===== src/rtl/down_sampler_n_1.sv =====
// Receive-side N:1 decimator with programmable capture phase.
// Keeps one matched-filter sample per symbol and flags symbol slips.
module down_sampler_n_1 #(
  parameter int WIDTH = 18,
  parameter int DECIM = 4,
  parameter int PW    = 2
) (
  input  logic                    clk,
  input  logic                    reset,
  input  logic                    sam_clk,
  input  logic                    sym_clk,
  input  logic [PW-1:0]           phase_sel,
  input  logic signed [WIDTH-1:0] x_in,
  output logic signed [WIDTH-1:0] y,
  output logic                    y_valid,
  output logic                    locked,
  output logic                    align_err
);

  typedef enum logic {
    ACQUIRE,
    TRACK
  } state_t;

  localparam logic [PW-1:0] LAST = PW'(DECIM - 1);

  state_t        state;
  logic [PW-1:0] idx;
  logic [PW-1:0] ph;
  logic [PW-1:0] eff;
  logic [PW-1:0] cmp_ph;

  // A boundary sample always restarts the count and uses the fresh phase.
  always_comb begin
    eff    = sym_clk ? '0 : idx + PW'(1);
    cmp_ph = sym_clk ? phase_sel : ph;
  end

  always_ff @(posedge clk) begin
    if (reset) begin
      state     <= ACQUIRE;
      idx       <= '0;
      ph        <= '0;
      y         <= '0;
      y_valid   <= 1'b0;
      locked    <= 1'b0;
      align_err <= 1'b0;
    end else begin
      y_valid <= 1'b0;
      unique case (state)
        ACQUIRE: begin
          if (sam_clk && sym_clk) begin
            state  <= TRACK;
            locked <= 1'b1;
            idx    <= '0;
            ph     <= phase_sel;
            if (phase_sel == '0) begin
              y       <= x_in;
              y_valid <= 1'b1;
            end
          end
        end
        TRACK: begin
          if (sam_clk) begin
            idx <= eff;
            if (eff == cmp_ph) begin
              y       <= x_in;
              y_valid <= 1'b1;
            end
            if (sym_clk) begin
              ph <= phase_sel;
              if (idx != LAST)
                align_err <= 1'b1;
            end
          end else if (sym_clk) begin
            align_err <= 1'b1;
          end
        end
        default: state <= ACQUIRE;
      endcase
    end
  end

endmodule


===== config.mk =====
export PLATFORM = asap7
export DESIGN_NAME = down_sampler_n_1
export DESIGN_NICKNAME = d
export VERILOG_FILES = /design/src/rtl/down_sampler_n_1.sv
export SDC_FILE = /design/constraint.sdc
export NUM_CORES = 1
export LEC_CHECK = 0
export BUFFER_PORTS_ARGS = -buffer_cell BUFx2_ASAP7_75t_R
export CAP_MARGIN = 40
export CELL_PAD_IN_SITES_DETAIL_PLACEMENT = 0
export CELL_PAD_IN_SITES_GLOBAL_PLACEMENT = 2
export CORE_AREA = 1 1 8.8 9
export CORNER = TC
export CTS_BUF_LIST = BUFx16f_ASAP7_75t_R
export CTS_CLUSTER_DIAMETER = 8
export DETAILED_ROUTE_END_ITERATION = 10
export DIE_AREA = 0 0 9.8 10
export GPL_TIMING_DRIVEN = 1
export HOLD_SLACK_MARGIN = 6.0
export PLACE_DENSITY = 0.81
export REMOVE_ABC_BUFFERS = 1
export SETUP_SLACK_MARGIN = 10.0
export SLEW_MARGIN = 20
export SYNTH_ARGS = -nofsm -noshare
export SYNTH_HDL_FRONTEND = slang
export SYNTH_SLANG_ARGS = --single-unit

===== constraint.sdc =====
# times in ps, capacitances in fF
create_clock -name clk -period 300 [get_ports clk]
set_clock_uncertainty 15 [all_clocks]
set_input_delay 15 -clock clk [delete_from_list [all_inputs] [get_ports clk]]
set_output_delay 15 -clock clk [all_outputs]
set_load 1 [all_outputs]

# ---- Word level (Yosys, flattened, before mapping)
# Cells that the tools add are included.
dict set report totals {
  word_cells 46
  ram_bits 0
  mem_count 0
  rom_bits 0
  latch_bits 0
  register_bits 26
  in_bits 24
}
dict set report classes {
  n_mux 24
  order_cmp 0
  eq_ne 7
  div 0
  shifts 0
  addsub 1
  n_mul 0
  n_reduce_logical 6
  bitwise 1
}
# cell count
set op_table {}
lappend op_table {{2-to-1 mux 18 bit} 4}
lappend op_table {{one-hot mux 18 bit (2 select lines)} 1}
lappend op_table {{2-to-1 mux 2 bit} 6}
lappend op_table {{2-to-1 mux 1 bit} 10}
lappend op_table {{inequality test 2 bit, second input constant} 4}
lappend op_table {{one-hot mux 2 bit (2 select lines)} 2}
lappend op_table {{inequality test 2 x 1 -> 1 bit, second input constant} 2}
lappend op_table {{AND reduction 2 bit} 2}
lappend op_table {{AND reduction 4 bit} 1}
lappend op_table {{AND reduction 3 bit} 1}
lappend op_table {{adder 2 x 1 -> 2 bit, second input constant} 1}
lappend op_table {{equality test 2 bit} 1}
lappend op_table {{zero test 2 bit} 1}
lappend op_table {{one-hot mux 1 bit (2 select lines)} 1}
lappend op_table {{logical AND 1 bit} 1}
lappend op_table {{NOT 1 bit} 1}

# ---- Longest topological paths before layout
# Gate-level depths: netlist of run 1.
dict set report depth {
  ltp_word 6
  mapped_depth 7
  ltp_nobuf 5
}

# ---- Worst setup path after synthesis of run 1
# No wires, ideal clock.
dict set report synth_path {
  path_type {register to register}
  startpoint {reg idx[0]}
  endpoint {reg y[1]}
  path_stages_with_launch 8
  setup_time_ps 18.0
  slack_ps 24.4
  arrival_time_ps 242.6
  t_required_ps 267.0
  n_path_buf 2
  path_cell_list {DFFHQNx1 -> XNOR2x1 -> XNOR2x1 -> AO21x2 -> BUFx6f -> BUFx6f -> AND4x1 -> AO21x2}
}
dict set report synth_via {
  elab_chain_cells 5
}
# item line_no
set synth_lines {}
lappend synth_lines {{start, declared} 28} ;# logic [PW-1:0] idx;
lappend synth_lines {{start signal, assigned} 42} ;# idx <= '0;
lappend synth_lines {{start signal, assigned} 55} ;# idx <= '0;
lappend synth_lines {{start signal, assigned} 65} ;# idx <= eff;
lappend synth_lines {{adder 2 x 1 -> 2 bit} 35} ;# eff = sym_clk ? '0 : idx + PW'(1);
lappend synth_lines {{2-to-1 mux 2 bit} 35}
lappend synth_lines {{equality test 2 bit} 66} ;# if (eff == cmp_ph) begin
lappend synth_lines {{inequality test 2 x 1 -> 1 bit (no line)} --}
lappend synth_lines {{AND reduction 4 bit (no line)} --}
lappend synth_lines {{end signal, assigned} 58} ;# y <= x_in;
lappend synth_lines {{end signal, assigned} 67} ;# y <= x_in;
lappend synth_lines {{end, declared} 14} ;# output logic signed [WIDTH-1:0] y,
# No other way between the ends.
# A chain may end at the register's enable or synchronous reset.

# ---- Worst setup path after layout of run 1
dict set report layout_path {
  startpoint {reg state}
  endpoint {reg y[15]}
}
dict set report layout_via {
  elab_chain_cells 3
}
# item line_no
set layout_lines {}
lappend layout_lines {{start, declared} 27} ;# state_t state;
lappend layout_lines {{start signal, assigned} 41} ;# state <= ACQUIRE;
lappend layout_lines {{start signal, assigned} 53} ;# state <= TRACK;
lappend layout_lines {{start signal, assigned} 79} ;# default: state <= ACQUIRE;
lappend layout_lines {{NOT 1 bit (no line)} --}
lappend layout_lines {{inequality test 2 bit (no line)} --}
lappend layout_lines {{AND reduction 4 bit (no line)} --}
# Parallel ways exist; a longest one is shown, timed or not.

==> results.py, run 1 <==
metrics = {
    "status": {
        "status": "finished, final reports clean",
    },
    "worst_setup_path": {
        "r2r_start": "state",
        "crit_slowest_cell": "DFFHQNx1",
        "critPathTopFamily": "compound AO/OA/AOI/OAI gates",
        "crit_fanout": 19,
        "max_stage_delay_ps": 69,
        "cp.required_ps": 318,
        "worst-r2r-cell-count": 6,
        "cp-end-kind": "flop",
        "cp.buffers_inverters": 2,
        "critPathKind": "flop to flop",
        "cp_cell_sequence": "INVx3 > OA211x2 > AO32x1 > BUFx3 > AND4x1 > AO21x2",
        "critPathArrivalTime_ps": 290,
        "crit_path_start_kind": "flop",
        "rrSetupSlack_ps": 29,
        "r2r_end": "y[15]",
    },
    "clock_network": {
        "cts_tree": "done",
        "cts-root-buf": "BUFx16f",
        "cts_buffer_depth": 2,
        "cts.clk_slew.worst_paths_ps": 12,
        "insertion_delay_ps": 37,
        "numCtsBuffers": 3,
        "h-tree-depth": 1,
        "cts_resized": 0,
        "cts.sinks": 26,
    },
    "placement": {
        "place_inst": 242,
        "dp_slack_ps": 11.6,
        "gp_congestion": 0.497,
        "dpl.hpwl_um": 258,
        "port_buffers": 44,
    },
    "routing": {
        "dr.first_iter.drc_count": 13,
        "wirelength_um": 359,
        "vias_per_cell": 5.22,
        "ant_nets": 0,
        "drc": 0,
        "vias": 1398,
        "detail_route.first_pass.iterations": 2,
        "wl_per_cell_um": 1.34,
    },
    "logic_synthesis": {
        "synth.distinct_cells": 20,
        "synth.yosys.seq_area_share_pct": 41.9,
        "synth_area_um2": 18.1,
        "synth_top_area_share_pct": 41.9,
        "synth.avg_cell_area_um2": 0.124,
        "yosys.area.top_type": "DFFHQNx1",
        "synth.area.top_cells": "DFFHQNx1 42%, AND4x1 10%, NOR2x1 8.7%, AO21x2 6.8%, INVx1 6.5%",
        "synth-seq-cells": 26,
        "ys_warn_count": 1,
        "syn_inst": 146,
    },
    "timing": {
        "slew_headroom_pct": 54.3,
        "fin_crit_ps": 271,
        "grt_setup_unrepaired": "false",
        "maxSlewViolCount": 0,
        "worst-slew-pin-transition_ps": 146,
        "max_freq_mhz": 3680,
        "setup_violations": 0,
        "hold_viol_final": 0,
        "setup_ws_ps": 28.5,
        "period_share_pct": 90.5,
    },
    "floorplanning": {
        "core_area_um2": 60.5,
        "die_h_um": 10,
        "die_w_um": 9.80,
        "num_rows": 29,
        "die_area_um2": 98.0,
        "initial_core_util_pct": 29.9,
        "io_pins": 45,
    },
    "power": {
        "p_leak_nw": 23.6,
        "ir_drop_v": 0.00372,
        "power_density_nw_per_um2": 10200,
    },
    "global_routing": {
        "grt_pass1_wl_um": 607,
        "grt_pass1_vias": 1394,
        "grt_usage_pct": 4.74,
        "grt.overflow.total": 0,
        "grt_max_degree": 24,
    },
    "finish": {
        "multi_input_area_um2": 8.25,
        "nets": 235,
        "drive_above_1_share_pct": 45.2,
        "final_common_cell": "BUFx2",
        "fin_cells": 268,
        "fillers": 343,
        "synthToLayoutAreaGrowth_pct": 38.2,
        "final_cell_mix": "65 x BUFx2, 27 x INVx1, 26 x DFFHQNx1",
        "seq_area_um2": 7.58,
        "n_antenna_cell": 0,
    },
    "hold_path": {
        "min_to": "state",
        "hold_start": "reset",
        "hold_class": "input port to flop",
        "worstHoldPathCells": 3,
    },
    "flow_run": {
        "drv_cap": 0,
    },
}
==> worst max-delay path by stage <==
stage / start / to / slack (ps) / cells past startpoint
after CTS: idx[0] / y[1] / 16 / 5
final: state / y[15] / 29 / 6
after global routing: state / y[15] / 20 / 6
after floorplan: state / y[1] / -7 / 5
after global placement: idx[0] / y[1] / 14 / 5
after detailed placement: idx[0] / y[1] / 12 / 5
==> cells in the mapped netlist (all sizes together) <==
cell type	number
INV	29
DFFHQN	26
AO21	21
AND4	18
NOR2	18
BUF	9
NAND2	5
OA211	4
AND3	3
OR3	3
XNOR2	3
AOI21	2
OA21	2
AND2	1
AO32	1
AOI211	1
==> cells by family (layout without fill, tap and decap cells) <==
group	Yosys count	after routing	synth area share [%]
AND/OR/NAND/NOR	48	48	25.0
XOR/XNOR	3	3	2.90
AO/OA/AOI/OAI	31	31	17.7
flip-flops	26	26	41.9
buffers and inverters	38	102	12.6
==> state kept, by name, summed over array words and instances, names as in the netlist <==
signal / cells
ph: 2
y: 18
locked: 1
idx: 2
y_valid: 1
align_err: 1
state: 1
==> through the flow <==
step / util (%) / power, mW / cell area [um2] / hold slack, ps / setup TNS (ps)
finish: 41.4 / 0.255 / 25.0 / 13.8 / 0
global route: 41.4 / 0.262 / 25.0 / 14.7 / 0
CTS: 41.2 / 0.256 / 24.9 / 13.9 / 0
detailed placement: 36.9 / 0.144 / 22.3 / 36.6 / 0
global placement: 36.9 / 0.144 / 22.3 / 37.0 / 0
floorplan: - / 0.130 / 17.2 / -5.29 / -39.6
==> worst min-delay path, stage by stage <==
cell     delay [ps]
BUFx2            14
BUFx3            33
AOI21x1          14
==> power by group <==
part | leakage, nW | total (mW) | switching, mW | internal, mW
registers | 5.74 | 0.112 | 0.00282 | 0.109
logic | 16.2 | 0.0344 | 0.0169 | 0.0174
clock network | 1.61 | 0.109 | 0.0386 | 0.0708
total | 23.6 | 0.255 | 0.0584 | 0.197
==> repair_timing <==
item | CTS | global route
endpoints found under the setup margin | 0 | 3
setup buffers | 0 | 1
endpoints found under the hold margin | 23 | 0
hold buffers | 21 | 0
==> layout make-up <==
cell class / count / area share (%)
multi-input combinational: 82 / 33.0
sequential: 26 / 30.3
timing repair buffer: 69 / 20.6
tap: 58 / 6.76
inverter: 29 / 5.30
clock buffer: 3 / 3.84
clock inverter: 1 / 0.291
==> per-layer routing <==
metal	GRT usage [%]	part of all wire (%)	routed length [um]
M4	2.01	7.8	28
M5	1.53	4.5	16
M7	0	0	0
M2	11.0	46	165
M3	8.54	42	149
M6	0	0	0
(Power assumes the default switching activity.)
==> run 2: changes to the inputs <==
--- a/config.mk
+++ b/config.mk
@@ -5,7 +5,7 @@
 export SDC_FILE = /design/constraint.sdc
 export NUM_CORES = 1
 export LEC_CHECK = 0
-export BUFFER_PORTS_ARGS = -buffer_cell BUFx2_ASAP7_75t_R
+export BUFFER_PORTS_ARGS = -buffer_cell BUFx3_ASAP7_75t_R
 export CAP_MARGIN = 40
 export CELL_PAD_IN_SITES_DETAIL_PLACEMENT = 0
 export CELL_PAD_IN_SITES_GLOBAL_PLACEMENT = 2
@@ -17,7 +17,7 @@
 export DIE_AREA = 0 0 9.8 10
 export GPL_TIMING_DRIVEN = 1
 export HOLD_SLACK_MARGIN = 6.0
-export PLACE_DENSITY = 0.81
+export PLACE_DENSITY = 0.77
 export REMOVE_ABC_BUFFERS = 1
 export SETUP_SLACK_MARGIN = 10.0
 export SLEW_MARGIN = 20
==> run 2 against run 1 <==
Clock power about the same. Register-to-register slack got worse by 6 ps. Sequential power is essentially flat. Sequential share of layout area fell by 0.97 points. Global-route usage grew 0.31 points. First-iteration DRC count decreased by 23%. Wire length rose by 6.7%. Non-clock buffer count is 2 higher. Hold slack worse by 5.6 ps. Clock-buffer cell count stayed put. Utilization increased by 1.4 points. Critical path type unchanged. Largest power group unchanged.
==> results.py, run 2 (synthesis gave the netlist of run 1 again) <==
metrics = {
    "clock_network": {
        "cts_buffer_depth": 2,
        "numCtsBuffers": 3,
        "cts-root-buf": "BUFx16f",
        "cts_tree": "done",
        "cts.clk_slew.worst_paths_ps": 12,
        "h-tree-depth": 1,
        "cts.sinks": 26,
        "insertion_delay_ps": 37,
    },
    "power": {
        "p_leak_nw": 26.1,
        "power_density_nw_per_um2": 9990,
        "ir_drop_v": 0.00290,
    },
    "finish": {
        "reg.largest.list": "y (18), idx (2), ph (2)",
        "nets": 237,
        "synthToLayoutAreaGrowth_pct": 42.8,
        "final_cell_mix": "46 x BUFx3, 27 x INVx1, 26 x DFFHQNx1",
        "multi_input_area_um2": 8.25,
        "top_register": "y",
        "drive_above_1_share_pct": 45.8,
        "n_antenna_cell": 0,
        "largest_register_ffs": 18,
        "seq_area_um2": 7.58,
        "final_common_cell": "BUFx3",
        "fin_cells": 270,
        "fin_area_um2": 25.9,
        "fillers": 340,
    },
    "routing": {
        "dr.first_iter.drc_count": 10,
        "vias": 1417,
        "wl_per_cell_um": 1.42,
        "ant_nets": 0,
        "detail_route.first_pass.iterations": 3,
        "vias_per_cell": 5.25,
        "wirelength_um": 383,
        "drc": 0,
    },
    "worst_setup_path": {
        "cp-end-kind": "flop",
        "crit_slowest_cell": "DFFHQNx1",
        "worst-r2r-cell-count": 6,
        "critPathArrivalTime_ps": 295,
        "cp_cell_sequence": "INVx3 > OA211x2 > AO32x1 > BUFx6f > AND4x1 > AO21x2",
        "cp.required_ps": 318,
        "r2r_start": "state",
        "max_stage_delay_ps": 68,
        "crit_path_start_kind": "flop",
        "rrSetupSlack_ps": 22,
        "critPathKind": "flop to flop",
        "r2r_end": "y[11]",
        "crit_fanout": 14,
    },
    "status": {
        "status": "finished, final reports clean",
    },
    "timing": {
        "setup_violations": 0,
        "hold_viol_final": 0,
        "slew_headroom_pct": 51.3,
        "maxSlewViolCount": 0,
        "max_freq_mhz": 3600,
        "worst-slew-pin-transition_ps": 156,
        "grt_setup_unrepaired": "false",
        "tns_ps": 0,
        "fin_crit_ps": 278,
        "period_share_pct": 92.5,
    },
    "hold_path": {
        "min_to": "state",
        "hold_start": "sym_clk",
        "hold_class": "input port to flop",
        "worstHoldPathCells": 3,
    },
    "global_routing": {
        "grt_pass1_vias": 1447,
        "grt_pass1_wl_um": 643,
        "grt_max_degree": 24,
        "grt_usage_pct": 5.04,
        "grt.overflow.total": 0,
    },
    "floorplanning": {
        "num_rows": 29,
        "initial_core_util_pct": 29.9,
        "core_area_um2": 60.5,
        "die_area_um2": 98.0,
        "io_pins": 45,
        "die_w_um": 9.80,
        "die_h_um": 10,
    },
    "placement": {
        "gp_congestion": 0.510,
        "placed_area_um2": 22.9,
        "place_inst": 241,
        "port_buffers": 44,
        "dpl.hpwl_um": 279,
    },
    "flow_run": {
        "drv_cap": 0,
    },
}
[run 2: changes by cell type in the layout (fill, tap and decap cells not counted)]
| cell | delta |
|---|---|
| BUFx3 | +43 |
| BUFx2 | -42 |
| BUFx6f | +1 |
| INVx2 | +1 |
| INVx3 | -1 |
[run 2: worst max-delay path by stage]
stage,startpoint,end,slack (ps),depth (start not counted)
after global placement,idx[0],y[1],14,5
after detailed placement,idx[0],y[1],10,5
after global routing,state,y[2],14,6
after CTS,state,y[1],14,5
after floorplan,state,y[1],-7,5
final,state,y[11],22,6
[run 2: area by class of cell]
cell class / count / share of cell area (%)
inverter: 29 / 5.13
clock buffer: 3 / 3.72
sequential: 26 / 29.3
timing repair buffer: 71 / 23.2
clock inverter: 1 / 0.225
tap: 58 / 6.54
multi-input combinational: 82 / 31.9
[run 2: layer usage]
layer | wire length, um | global-route usage (%) | vias up
M1 | - | - | 606
M6 | 0 | 0 | 0
M7 | 0 | 0 | -
M4 | 30 | 1.85 | 19
M5 | 10 | 1.49 | 0
M3 | 173 | 9.41 | 82
M2 | 168 | 11.8 | 710
[run 2: worst max-delay path, delay by kind of cell (launching register included)]
family                 cells  cell delay [ps]
AOI/OAI and AO/OA          3              116
and+or+nand+nor            1               21
DFF                        1               68
buffers and inverters      2               49
[run 2: where the power goes]
part           switching [mW]  internal, mW  leakage [nW]
registers             0.00277         0.109          5.74
logic                  0.0176        0.0204          18.7
clock network          0.0385        0.0703          1.59
total                  0.0589         0.200          26.1
[run 2: metrics by stage]
step / power (mW) / hold WS [ps] / setup slack, ps / util, %
3_3_place_gp: 0.147 / 34.9 / 14.2 / 37.9
2_1_floorplan: 0.130 / -5.29 / -7.16 / -
5_1_grt: 0.264 / 9.43 / 13.6 / 42.8
6_report: 0.258 / 8.21 / 22.5 / 42.8
3_5_place_dp: 0.147 / 35.3 / 10.0 / 37.9
4_1_cts: 0.259 / 8.31 / 14.3 / 42.4
[run 2: repair_timing]
action	4_1_cts	5_1_grt
setup endpoints to repair	0	16
setup buffers	0	2
hold buffers	23	0
gates resized for setup	0	0
endpoints found under the hold margin	23	0
==> run 3: changes to the inputs <==
--- a/config.mk
+++ b/config.mk
@@ -5,19 +5,20 @@
 export SDC_FILE = /design/constraint.sdc
 export NUM_CORES = 1
 export LEC_CHECK = 0
+export ABC_CLOCK_PERIOD_IN_PS = 300
 export BUFFER_PORTS_ARGS = -buffer_cell BUFx3_ASAP7_75t_R
 export CAP_MARGIN = 40
 export CELL_PAD_IN_SITES_DETAIL_PLACEMENT = 0
 export CELL_PAD_IN_SITES_GLOBAL_PLACEMENT = 2
-export CORE_AREA = 1 1 8.8 9
+export CORE_AREA = 1 1 6.6 12.2
 export CORNER = TC
 export CTS_BUF_LIST = BUFx16f_ASAP7_75t_R
 export CTS_CLUSTER_DIAMETER = 8
 export DETAILED_ROUTE_END_ITERATION = 10
-export DIE_AREA = 0 0 9.8 10
+export DIE_AREA = 0 0 7.6 13.2
 export GPL_TIMING_DRIVEN = 1
 export HOLD_SLACK_MARGIN = 6.0
-export PLACE_DENSITY = 0.77
+export PLACE_DENSITY = 0.76
 export REMOVE_ABC_BUFFERS = 1
 export SETUP_SLACK_MARGIN = 10.0
 export SLEW_MARGIN = 20
==> run 3 against run 2 <==
Hold slack got worse by 0.30 ps. Register-to-register slack gained 2 ps. Flip-flop and latch count stayed put. Sequential share of layout area fell by 0.45 points. Sequential power about the same. Non-clock buffer count fell by 3. Clock power down 4%. Maximum frequency rose by 0.73%. Critical path depth unchanged. Combinational power is essentially flat. Global-route usage rose by 0.15 points.
==> results.py, run 3 (synthesis gave the netlist of run 1 again) <==
metrics = {
    "finish": {
        "largest_register_ffs": 18,
        "nets": 235,
        "drive_above_1_share_pct": 45.0,
        "final_common_cell": "BUFx3",
        "n_antenna_cell": 0,
        "top_register": "y",
        "synthToLayoutAreaGrowth_pct": 45.3,
        "reg.largest.list": "y (18), idx (2), ph (2)",
        "final_cell_mix": "46 x BUFx3, 27 x INVx1, 25 x DFFHQNx1",
        "fin_util_pct": 42.7,
    },
    "placement": {
        "gp_congestion": 0.484,
        "dp_slack_ps": -1.49,
        "dpl.hpwl_um": 300,
        "port_buffers": 44,
    },
    "timing": {
        "worst-slew-pin-transition_ps": 153,
        "period_share_pct": 91.8,
        "slew_headroom_pct": 52.2,
        "max_freq_mhz": 3630,
        "grt_setup_unrepaired": "false",
        "setup_ws_ps": 24.5,
        "fin_crit_ps": 276,
        "setup_violations": 0,
        "hold_viol_final": 0,
        "hold_ws_ps": 7.91,
        "tns_ps": 0,
        "maxSlewViolCount": 0,
    },
    "routing": {
        "vias_per_cell": 4.89,
        "dr.first_iter.drc_count": 18,
        "vias": 1422,
        "wl_per_cell_um": 1.42,
        "m3_length_um": 215,
        "drc": 0,
        "wirelength_um": 414,
        "drt-m2-wl_um": 148,
        "wl_m4_um": 28,
        "detail_route.first_pass.iterations": 2,
        "ant_nets": 0,
    },
    "global_routing": {
        "grt_usage_pct": 5.19,
        "grt_pass1_wl_um": 672,
        "grt_max_degree": 24,
        "grt.overflow.total": 0,
        "grt_pass1_vias": 1516,
    },
    "clock_network": {
        "cts_buffer_depth": 2,
        "insertion_delay_ps": 38,
        "cts_tree": "done",
        "numCtsBuffers": 3,
        "cts.clk_slew.worst_paths_ps": 11,
        "cts-root-buf": "BUFx16f",
        "cts.sinks": 26,
        "h-tree-depth": 1,
    },
    "worst_setup_path": {
        "rrSetupSlack_ps": 24,
        "cp-end-kind": "flop",
        "crit_fanout": 19,
        "cp.required_ps": 311,
        "cp_cell_sequence": "XNOR2x1 > NAND2x1 > AO32x1 > BUFx3 > AND4x1 > AO21x1",
        "critPathArrivalTime_ps": 286,
        "worst-r2r-cell-count": 6,
        "r2r_start": "idx[0]",
        "max_stage_delay_ps": 75,
        "crit_path_start_kind": "flop",
        "r2r_end": "y[12]",
        "crit_slowest_cell": "DFFHQNx2",
        "critPathKind": "flop to flop",
    },
    "power": {
        "power_density_nw_per_um2": 9690,
        "intPower_mw": 0.199,
        "ir_drop_v": 0.00621,
        "power_frac_comb_pct": 15.0,
        "power.switching_mw": 0.0563,
        "clock_power_share_pct": 41.1,
        "swShare_pct": 22.1,
        "p_leak_nw": 25.5,
        "seqPwrFrac_pct": 43.9,
    },
    "status": {
        "status": "finished, final reports clean",
    },
    "hold_path": {
        "hold_class": "input port to flop",
        "worstHoldPathCells": 3,
        "min_to": "state",
        "hold_start": "sym_clk",
    },
    "floorplanning": {
        "die_area_um2": 100,
        "die_w_um": 7.60,
        "initial_core_util_pct": 29.4,
        "io_pins": 45,
        "die_h_um": 13.2,
        "core_area_um2": 61.6,
        "num_rows": 41,
    },
    "flow_run": {
        "drv_cap": 0,
    },
}
==> run 3: changes by cell type in the layout (fill, tap and decap cells not counted) <==
cell	before	now
AO21x1	9	10
INVx2	1	0
BUFx6f	2	1
DFFHQNx1	26	25
BUFx2	23	21
DFFHQNx2	0	1
==> run 3: power groups by stage <==
stage | Combinational, mW | Clock [mW] | Sequential [mW]
after detailed placement | 0.0325 | 0 | 0.114
after CTS | 0.0378 | 0.107 | 0.112
final | 0.0381 | 0.105 | 0.112
after global routing | 0.0402 | 0.109 | 0.112
after floorplan | 0.0160 | 0 | 0.114
after global placement | 0.0323 | 0 | 0.114
==> run 3: layout make-up <==
type | instances | area [um2]
flip-flops and latches | 26 | 7.60
fillers | 332 | 35.3
well taps | 82 | 2.39
repair buffers | 68 | 5.70
inverters | 29 | 1.33
clock buffers | 3 | 0.962
multi-input cells | 83 | 8.34
==> run 3: routing by layer <==
| layer | share of wire (%) | global-route usage (%) | vias up |
|---|---|---|---|
| M1 | - | - | 604 |
| M2 | 36 | 9.71 | 719 |
| M3 | 52 | 11.2 | 72 |
| M4 | 6.8 | 1.72 | 27 |
| M5 | 5.6 | 2.55 | 0 |
| M6 | 0 | 0 | 0 |
| M7 | 0 | 0 | - |
==> run 3: stage by stage <==
stage,total power [mW],std cells,cell area (um2)
finish,0.255,291,26.3
global route,0.262,291,26.3
CTS,0.257,290,26.2
detailed placement,0.147,265,23.6
global placement,0.147,265,23.6
floorplan,0.130,137,17.2
==> run 3: critical path, delay by kind of cell, from the launching register on <==
family / cells / cell delay, ps
compound gates: 2 / 53
xor+xnor: 1 / 30
buf+inv: 1 / 39
flops: 1 / 75
simple gates: 2 / 47
==> run 3: what timing repair did <==
item	CTS	global route
resized for setup	0	1
setup buffers	1	0
pin swaps	1	1
hold buffers	21	0
setup endpoints to repair	15	17
endpoints found under the hold margin	23	0
cloned	0	1
==> run 3: how the worst max path moves through the flow <==
| stage | start | to | slack [ps] | cells past startpoint |
|---|---|---|---|---|
| floorplan | state | y[1] | -7 | 5 |
| global placement | idx[0] | y[1] | 2 | 5 |
| detailed placement | idx[0] | y[1] | -1 | 5 |
| CTS | idx[0] | y[7] | 17 | 6 |
| global route | state | y[7] | 18 | 6 |
| finish | idx[0] | y[12] | 24 | 6 |
